### src/rtl/cpu_pkg.sv
// Shared types and encodings for the instruction controller.
// CTRL_TRAP_EN adds a HALT state for illegal instructions.
package cpu_pkg;

  typedef enum logic [2:0] {
    S_WAIT      = 3'd0,
    S_DECODE    = 3'd1,
    S_WRITE_IMM = 3'd2,
    S_GET_A     = 3'd3,
    S_GET_B     = 3'd4,
    S_ALU       = 3'd5,
    S_WRITE_REG = 3'd6
`ifdef CTRL_TRAP_EN
    ,
    S_HALT      = 3'd7
`endif
  } state_t;

  localparam logic [2:0] OPC_MOV = 3'b110;
  localparam logic [2:0] OPC_ALU = 3'b101;

  localparam logic [1:0] OP_MOV_IMM = 2'b10;
  localparam logic [1:0] OP_MOV_REG = 2'b00;

  localparam logic [1:0] VSEL_IMM8 = 2'b01;
  localparam logic [1:0] VSEL_C    = 2'b11;

  localparam logic [1:0] ALU_ADD = 2'b00;
  localparam logic [1:0] ALU_CMP = 2'b01;
  localparam logic [1:0] ALU_AND = 2'b10;
  localparam logic [1:0] ALU_MVN = 2'b11;

endpackage

### src/rtl/cpu_controller_instr_dec.sv
// Field extraction and immediate sign extension for the IR.
// Purely combinational.
module instr_dec
  import cpu_pkg::*;
(
  input  logic [15:0] i_ir,
  output logic [2:0]  o_opcode,
  output logic [1:0]  o_op,
  output logic [2:0]  o_rn,
  output logic [2:0]  o_rd,
  output logic [1:0]  o_sh,
  output logic [2:0]  o_rm,
  output logic [15:0] o_sximm8,
  output logic [15:0] o_sximm5
);

  assign o_opcode = i_ir[15:13];
  assign o_op     = i_ir[12:11];
  assign o_rn     = i_ir[10:8];
  assign o_rd     = i_ir[7:5];
  assign o_sh     = i_ir[4:3];
  assign o_rm     = i_ir[2:0];

  assign o_sximm8 = {{8{i_ir[7]}}, i_ir[7:0]};
  assign o_sximm5 = {{11{i_ir[4]}}, i_ir[4:0]};

endmodule

### src/rtl/cpu_controller.sv
// Moore FSM sequencing the datapath for MOV/ADD/CMP/AND/MVN.
// Define CTRL_TRAP_EN to halt with a sticky err on illegal code.
module cpu_controller
  import cpu_pkg::*;
(
  input  logic        clk,
  input  logic        reset_n,
  input  logic        s,
  input  logic        load,
  input  logic [15:0] in,
  output logic        w,
  output logic        err,
  output logic [2:0]  readnum,
  output logic [2:0]  writenum,
  output logic        write,
  output logic        loada,
  output logic        loadb,
  output logic        loadc,
  output logic        loads,
  output logic        asel,
  output logic        bsel,
  output logic [1:0]  vsel,
  output logic [1:0]  shift,
  output logic [1:0]  ALUop,
  output logic [15:0] sximm8,
  output logic [15:0] sximm5
);

  state_t      r_state;
  state_t      w_next;
  logic [15:0] r_ir;

  logic [2:0] w_opcode;
  logic [1:0] w_op;
  logic [2:0] w_rn;
  logic [2:0] w_rd;
  logic [1:0] w_sh;
  logic [2:0] w_rm;
  logic       w_mov_imm;
  logic       w_mov_reg;
  logic       w_alu;

  instr_dec u_dec (
    .i_ir     (r_ir),
    .o_opcode (w_opcode),
    .o_op     (w_op),
    .o_rn     (w_rn),
    .o_rd     (w_rd),
    .o_sh     (w_sh),
    .o_rm     (w_rm),
    .o_sximm8 (sximm8),
    .o_sximm5 (sximm5)
  );

  assign w_mov_imm = (w_opcode == OPC_MOV) && (w_op == OP_MOV_IMM);
  assign w_mov_reg = (w_opcode == OPC_MOV) && (w_op == OP_MOV_REG);
  assign w_alu     = (w_opcode == OPC_ALU);

  // IR accepts a new word only while idle
  always_ff @(posedge clk or negedge reset_n) begin
    if (!reset_n)
      r_ir <= 16'h0000;
    else if (r_state == S_WAIT && load)
      r_ir <= in;
  end

  // state register
  always_ff @(posedge clk or negedge reset_n) begin
    if (!reset_n)
      r_state <= S_WAIT;
    else
      r_state <= w_next;
  end

  // next-state selection
  always_comb begin
    w_next = r_state;
    unique case (r_state)
      S_WAIT:
        if (s) w_next = S_DECODE;
      S_DECODE:
        unique case (1'b1)
          w_mov_imm: w_next = S_WRITE_IMM;
          w_mov_reg: w_next = S_GET_B;
          w_alu:     w_next = S_GET_A;
`ifdef CTRL_TRAP_EN
          default:   w_next = S_HALT;
`else
          default:   w_next = S_WAIT;
`endif
        endcase
      S_WRITE_IMM: w_next = S_WAIT;
      S_GET_A:     w_next = S_GET_B;
      S_GET_B:     w_next = S_ALU;
      S_ALU:
        if (w_alu && w_op == ALU_CMP)
          w_next = S_WAIT;
        else
          w_next = S_WRITE_REG;
      S_WRITE_REG: w_next = S_WAIT;
`ifdef CTRL_TRAP_EN
      S_HALT:      w_next = S_HALT;
`endif
      default:     w_next = S_WAIT;
    endcase
  end

  // Moore output decode from state and IR only
  always_comb begin
    w        = 1'b0;
    readnum  = 3'b000;
    writenum = 3'b000;
    write    = 1'b0;
    loada    = 1'b0;
    loadb    = 1'b0;
    loadc    = 1'b0;
    loads    = 1'b0;
    asel     = 1'b0;
    bsel     = 1'b0;
    vsel     = 2'b00;
    shift    = 2'b00;
    ALUop    = 2'b00;
    unique case (r_state)
      S_WAIT: w = 1'b1;
      S_WRITE_IMM: begin
        writenum = w_rn;
        vsel     = VSEL_IMM8;
        write    = 1'b1;
      end
      S_GET_A: begin
        readnum = w_rn;
        loada   = 1'b1;
      end
      S_GET_B: begin
        readnum = w_rm;
        loadb   = 1'b1;
        shift   = w_sh;
      end
      S_ALU: begin
        loadc = 1'b1;
        shift = w_sh;
        asel  = w_mov_reg;
        ALUop = w_alu ? w_op : ALU_ADD;
        loads = w_alu && (w_op == ALU_CMP);
      end
      S_WRITE_REG: begin
        writenum = w_rd;
        vsel     = VSEL_C;
        write    = 1'b1;
      end
      default: ;
    endcase
  end

`ifdef CTRL_TRAP_EN
  assign err = (r_state == S_HALT);
`else
  assign err = 1'b0;
`endif

endmodule

### config.mk
export PLATFORM = asap7
export DESIGN_NAME = cpu_controller
export DESIGN_NICKNAME = d
export VERILOG_FILES = /design/src/rtl/cpu_pkg.sv /design/src/rtl/cpu_controller_instr_dec.sv /design/src/rtl/cpu_controller.sv
export SDC_FILE = /design/constraint.sdc
export NUM_CORES = 1
export LEC_CHECK = 0
export BUFFER_PORTS_ARGS = -buffer_cell BUFx2_ASAP7_75t_R
export CAP_MARGIN = 20
export CORE_AREA = 1 1 7.2 7.4
export CORNER = TC
export DETAILED_ROUTE_END_ITERATION = 10
export DIE_AREA = 0 0 8.2 8.4
export PLACE_DENSITY = 0.84
export SYNTH_ARGS = -nofsm -noshare
export SYNTH_HDL_FRONTEND = slang
export SYNTH_SLANG_ARGS = --single-unit
### constraint.sdc
# times in ps, capacitances in fF
create_clock -name clk -period 440 [get_ports clk]
set_input_delay 66 -clock clk [delete_from_list [all_inputs] [get_ports clk]]
set_output_delay 66 -clock clk [all_outputs]
set_load 1 [all_outputs]
==> results of run 1 <==
## registers in the layout, indices dropped and copies added, names as in the netlist
name / flops
r_ir: 16
r_state: 3
## power by group through the flow
stage,Clock [mW],Combinational (mW),Sequential (mW)
floorplan,0,0.181,0.110
global placement,0,0.185,0.119
detailed placement,0,0.188,0.119
CTS,0.0248,0.188,0.117
global route,0.0257,0.196,0.119
finish,0.0244,0.186,0.117
## layout make-up
type	instances	area (µm²)	share of cell area [%]
multi-input combinational	69	6.84	30.3
tap	46	1.34	5.94
sequential	19	7.20	31.9
tie	21	0.919	4.06
inverter	20	0.904	4.00
clock buffer	4	0.292	1.29
timing repair buffer	70	5.10	22.6
## layer usage
layer	vias to the layer above	global-route usage (%)	part of all wire, %	routed length, µm
M1	532	-	-	-
M2	682	13.0	36	135
M3	94	13.0	44	165
M4	37	2.76	11	41
M5	0	3.68	7.8	29
M6	0	0	0	0
M7	-	0	0	0
## cells in the mapped netlist (all sizes together)
cell type / n
BUF: 40
INV: 20
DFFASRHQN: 19
AO21: 17
NOR2: 16
AND3: 10
OR3: 5
OA211: 4
AND2: 3
NAND2: 3
OA21: 3
OAI22: 3
OR4: 3
AND4: 1
AO32: 1
TIEHI: 1
TIELO: 1
## worst max-delay path: cells and delay by family (launching register included)
family | cells | cell delay (ps)
AO/OA/AOI/OAI | 1 | 21
buffers and inverters | 2 | 66
flip-flops | 1 | 106
AND/OR/NAND/NOR | 1 | 55
## cells in the final DEF, fill, tap and decap left out
| master | synthesis | routed |
|---|---|---|
| AO21x2 | 14 | 14 |
| AO32x1 | 1 | 1 |
| AO21x1 | 3 | 3 |
| OA211x2 | 4 | 4 |
| DFFASRHQNx1 | 19 | 19 |
| BUFx2 | 35 | 74 |
| OAI22x1 | 3 | 3 |
| OR4x1 | 3 | 3 |
| TIELOx1 | 1 | 2 |
| AND2x4 | 1 | 1 |
| NAND2x1 | 3 | 3 |
| TIEHIx1 | 1 | 19 |
| AND3x1 | 9 | 9 |
| INVx2 | 2 | 2 |
| AND4x1 | 1 | 1 |
| AND3x4 | 1 | 1 |
| NOR2x1 | 16 | 16 |
| INVx1 | 18 | 18 |
| AND2x2 | 2 | 2 |
| OR3x1 | 5 | 5 |
| OA21x2 | 3 | 3 |
## metrics by stage
stage	power, mW	worst slack [ps]	cell area, µm²	util (%)	std cells
2_1_floorplan	0.291	193	19.3	-	169
6_report	0.328	80.9	22.6	59.1	249
4_1_cts	0.330	78.9	22.6	59.1	249
3_5_place_dp	0.306	137	22.3	58.4	245
3_3_place_gp	0.304	142	22.3	58.4	245
5_1_grt	0.341	67.7	22.6	59.1	249
## kinds of logic after synthesis
kind of cell           after synthesis
AO/OA/AOI/OAI                       28
buffers and inverters               60
flip-flops                          19
other                                2
AND/OR/NAND/NOR                     41
## path summary, 6_finish.rpt
kind	start	to	cells past startpoint
setup / recovery	r_state[2]$_DFFE_PN0P_	readnum[0]	4
hold reg to reg	r_ir[3]$_DFFE_PN0P_	r_ir[3]$_DFFE_PN0P_	2
hold / removal	reset_n	r_ir[12]$_DFFE_PN0P_	1
setup reg to reg	r_state[2]$_DFFE_PN0P_	r_ir[10]$_DFFE_PN0P_	3
max in group asynchronous	reset_n	r_ir[4]$_DFFE_PN0P_	1
min in group clk	in[2]	r_ir[2]$_DFFE_PN0P_	2
==> results.toml, run 1 <==
[cts]
cts_root_buf = "BUFx2"
cts_hold_buf = 0
cts_sinks = 19
clk_pin_slew_worst_paths_ps = 31
h-tree-depth = 1
cts_tree = "done"
cts_setup_buffers = 0
post_cts_resized = 0
cts.path.max_buffers = 2
cts_buffers = 3
clkLatencyLatePin_ps = 45

[timing]
holdWs_ps = 24.1
final.setup.tns_ps = 0
timing.final.crit_share_pct = 81.6
skew_ps = 3.18
slew_violations = 0
worstMarginPinSlew_ps = 105
fin_crit_ps = 359
hold_viol_final = 0
setup_viol = 0
slew_headroom_pct = 67.3
fmax_ghz = 2.78
grt_setup_unrepaired = "no"

[grt]
grt_usage_pct = 6.56
grt_pass1_vias = 1287
grt_max_degree = 33
grt_pass1_wl_um = 562
overflow = 0

[synth]
synth.distinct_cells = 24
synth_top_area_cell = "DFFASRHQNx1"
synth_top_area_share_pct = 39.1
synth_comb_area_leader = "buffers and inverters"
synth-compound-area-share_pct = 16.4
syn_area_um2 = 18.4
netlist_instances = 150
ys_seq_area_share_pct = 39.1
synth_xor_area_share_pct = 0
ys_seq_elements = 19
synthAdderAreaFrac_pct = 0
synth_area_per_cell_um2 = 0.123
synth_warnings = 1
synthSimpleGateAreaFrac_pct = 20.7
synthTopCellsByArea = "DFFASRHQNx1, BUFx2, AO21x2, NOR2x1, AND3x1"

[setup_path]
critPathLaunchType = "register"
r2r_slack_ps = 183
cp.required_ps = 374
worst_ep_arrival_time_ps = 293
path_cells = "INVx1 -> OR3x1 -> OAI22x1 -> BUFx2"
cp_slowest_cell = "DFFASRHQNx1"
path_class = "reg -> out"
max_stage_delay_ps = 106
worstPathMaxFanout = 13
endpoint_kind = "output port"

[power_and_ir_drop]
p_int_uw = 193
p_sw_share_pct = 41.0
pwr-share-clk_pct = 7.4
ir_worst_vdd_uv = 3860
powerDensity_nw_per_um2 = 14500
combPwrFrac_pct = 56.8
p_leak_nw = 16.0
p_switching_uw = 134
power_frac_seq_pct = 35.7

[status]
outcome = "finished clean"

[placement]
dpl.hpwl_um = 301
io_buffer_count = 70
routabilityCongestion = 0.507

[cells_and_area]
syn_to_final_growth_pct = 22.6
final_layout_size_suffix_gt1_share_pct = 49.8
final.fill_count = 231
fin_nets = 224
num_antenna_cells = 0

[floorplan]
die_area_um2 = 68.9
ioPinCount = 73
core_area_um2 = 38.2
rows = 23
initial_core_util_pct = 48.2
die_h_um = 8.40
die_w_um = 8.20

[drt]
vias = 1345
drt_iter0_drc = 27
avgRoutedWirePerCell_um = 1.49
avgViaCountPerCell = 5.40
first_pass_iters = 2
ant_nets = 0
drc = 0
totalWireLength_um = 371

[run]
cap_violations = 0

[hold_path]
hold_path_class = "in -> async"
(Power assumes the default switching activity.)
==> run 2, diff against run 1 <==
- ABC_AREA: not set -> 1
- CORE_AREA: 1 1 7.2 7.4 -> 1 1 7.9 8.1
- DIE_AREA: 0 0 8.2 8.4 -> 0 0 8.9 9.1
- PLACE_DENSITY: 0.84 -> 0.75
- clock period: 440 -> 310 ps (I/O delays scaled with it)
==> run 2 against run 1 <==
Against the previous run: first-iteration DRC count fell by 96%; worst hold slack got worse by 21 ps; sequential share of layout area fell by 2.1 points; design area rose by 7.2%; utilization fell by 8.8 points; highest routed layer unchanged.
==> results.toml, run 2 <==
[grt]
overflow = 0
grt_pass1_vias = 1399
grt_pass1_wl_um = 580
use_m3_pct = 10.4
grt_usage_pct = 5.69
m2_usage_pct = 11.6
grt_max_degree = 33
use_m4_pct = 2.52
busiest_layer = "M2"

[setup_path]
max_stage_delay_ps = 67
r2r_slack_ps = 34
endpoint_kind = "output port"
cp_slowest_cell = "DFFASRHQNx1"
r2r_start = "r_state[1]$_DFFE_PN0P_"
worstReg2RegEnd = "r_ir[8]$_DFFE_PN0P_"
rr_worst_depth = 8
critical_path.startpoint = "r_state[0]$_DFFE_PN0P_"
cp.required_ps = 264
path_cells = "INVx1 -> AND3x1 -> AND4x1 -> BUFx2"
critPathLaunchType = "register"
path_class = "reg -> out"
worstPathMaxFanout = 6
worst_ep_arrival_time_ps = 246

[synth]
ys_seq_elements = 19
synth.distinct_cells = 22
synth_area_per_cell_um2 = 0.126
synthTopCellsByArea = "DFFASRHQNx1, BUFx2, AOI21x1, NOR2x1, INVx1"
synth_top_area_share_pct = 37.3
syn_area_um2 = 19.3
synth_most_common_cell = "BUFx2"
ys_seq_area_share_pct = 37.3
synth_top_area_cell = "DFFASRHQNx1"
ys.flop_type = "DFFASRHQNx1"
synth_common_cells = "BUFx2, INVx1, DFFASRHQNx1, AOI21x1, NOR2x1"
async_reset_ff_share_pct = 100
netlist_instances = 153
synth_warnings = 1

[drt]
avgRoutedWirePerCell_um = 1.40
totalWireLength_um = 366
drt_iter0_drc = 1
route.m4.wl_um = 42
m3_length_um = 156
drc = 0
ant_nets = 0
avgViaCountPerCell = 5.32
first_pass_iters = 2
vias = 1394
m2Wirelength_um = 134

[placement]
dpl.hpwl_um = 306
pre_cts_slack_ps = 47.0
io_buffer_count = 70
dp_cells = 254
routabilityCongestion = 0.482

[cells_and_area]
regMostFlops = "r_ir"
largest_reg_flops = 16
stdcell_count = 262
num_antenna_cells = 0
reg.largest.list = "r_ir (16), r_state (3)"
final_layout_size_suffix_gt1_share_pct = 41.4
final_common_cell = "BUFx2"
syn_to_final_growth_pct = 25.5
final.fill_count = 282
most-common-layout-cells = "BUFx2, INVx1, DFFASRHQNx1, TIEHIx1"
fin_nets = 231
utilization_pct = 50.3

[cts]
clkLatencyLatePin_ps = 46
cts_tree = "done"
h-tree-depth = 1
cts.path.max_buffers = 2
clk_pin_slew_worst_paths_ps = 35
cts_sinks = 19
cts_root_buf = "BUFx2"
cts_hold_buf = 0
cts_buffers = 3

[timing]
slew_headroom_pct = 73.9
fin_crit_ps = 293
slew_violations = 0
fmax_ghz = 3.42
hold_viol_final = 0
timing.final.crit_share_pct = 94.4
layout_setup_ws_ps = 17.2
skew_ps = 4.30
final.setup.tns_ps = 0
holdWs_ps = 2.84
worstMarginPinSlew_ps = 83.6
setup_viol = 0
grt_setup_unrepaired = "no"

[power_and_ir_drop]
powerDensity_nw_per_um2 = 20600
p_leak_nw = 17.1
ir_worst_vdd_uv = 4400

[floorplan]
rows = 26
die_area_um2 = 81.0
core_area_um2 = 48.1
die_w_um = 8.90
die_h_um = 9.10
initial_core_util_pct = 40.1
ioPinCount = 73

[status]
outcome = "finished clean"

[hold_path]
hold_path_class = "in -> async"

[run]
cap_violations = 0
-- run 2: what timing repair did --
action,4_1_cts,5_1_grt
setup endpoints to repair,7,3
resized for setup,0,0
endpoints found under the hold margin,0,0
setup buffers,3,1
cloned,0,0
-- run 2: worst max-delay path by stage --
stage / to / slack (ps)
6_report: loads / 17
5_1_grt: loads / 8
4_1_cts: loads / 0.4
3_5_place_dp: loads / 47
3_3_place_gp: loads / 48
2_1_floorplan: loads / 67
-- run 2: per-layer routing --
metal	share of wire, %	up-vias
M3	43	93
M4	11	36
M5	8.7	0
M6	0	0
M7	0	-
M1	-	535
M2	37	730
-- run 2: worst max-delay path, delay by kind of cell (launching register included) --
kind | cells | cell delay [ps]
flip-flops | 1 | 67
AND/OR/NAND/NOR | 2 | 84
buffers and inverters | 2 | 47
-- run 2: stage by stage --
stage | total power [mW] | area (µm²)
4_1_cts | 0.504 | 24.1
5_1_grt | 0.525 | 24.2
3_5_place_dp | 0.450 | 23.4
6_report | 0.500 | 24.2
3_3_place_gp | 0.445 | 23.4
2_1_floorplan | 0.417 | 20.1
-- run 2: cell families after synthesis --
kind of cell / after synthesis / synth area share [%]
buffers and inverters: 62 / 22.7
AND/OR/NAND/NOR: 43 / 22.6
flip-flops: 19 / 37.3
AO/OA/AOI/OAI: 27 / 16.9
other: 2 / 0.453
-- run 2: power breakdown --
| part | leakage [nW] | internal, mW | switching (mW) | total, mW |
|---|---|---|---|---|
| Clock | 0.512 | 0.0235 | 0.0232 | 0.0467 |
| Combinational | 13.1 | 0.129 | 0.164 | 0.293 |
| Sequential | 3.52 | 0.126 | 0.0343 | 0.160 |
-- run 2: area by class of cell --
| cell class | count | area (µm²) | share of cell area (%) |
|---|---|---|---|
| multi-input cells | 70 | 7.63 | 31.5 |
| repair buffers | 75 | 5.60 | 23.1 |
| inverters | 21 | 0.933 | 3.85 |
| clock buffers | 4 | 0.423 | 1.75 |
| flip-flops and latches | 19 | 7.20 | 29.7 |
| tie cells | 21 | 0.919 | 3.79 |
| well taps | 52 | 1.52 | 6.26 |
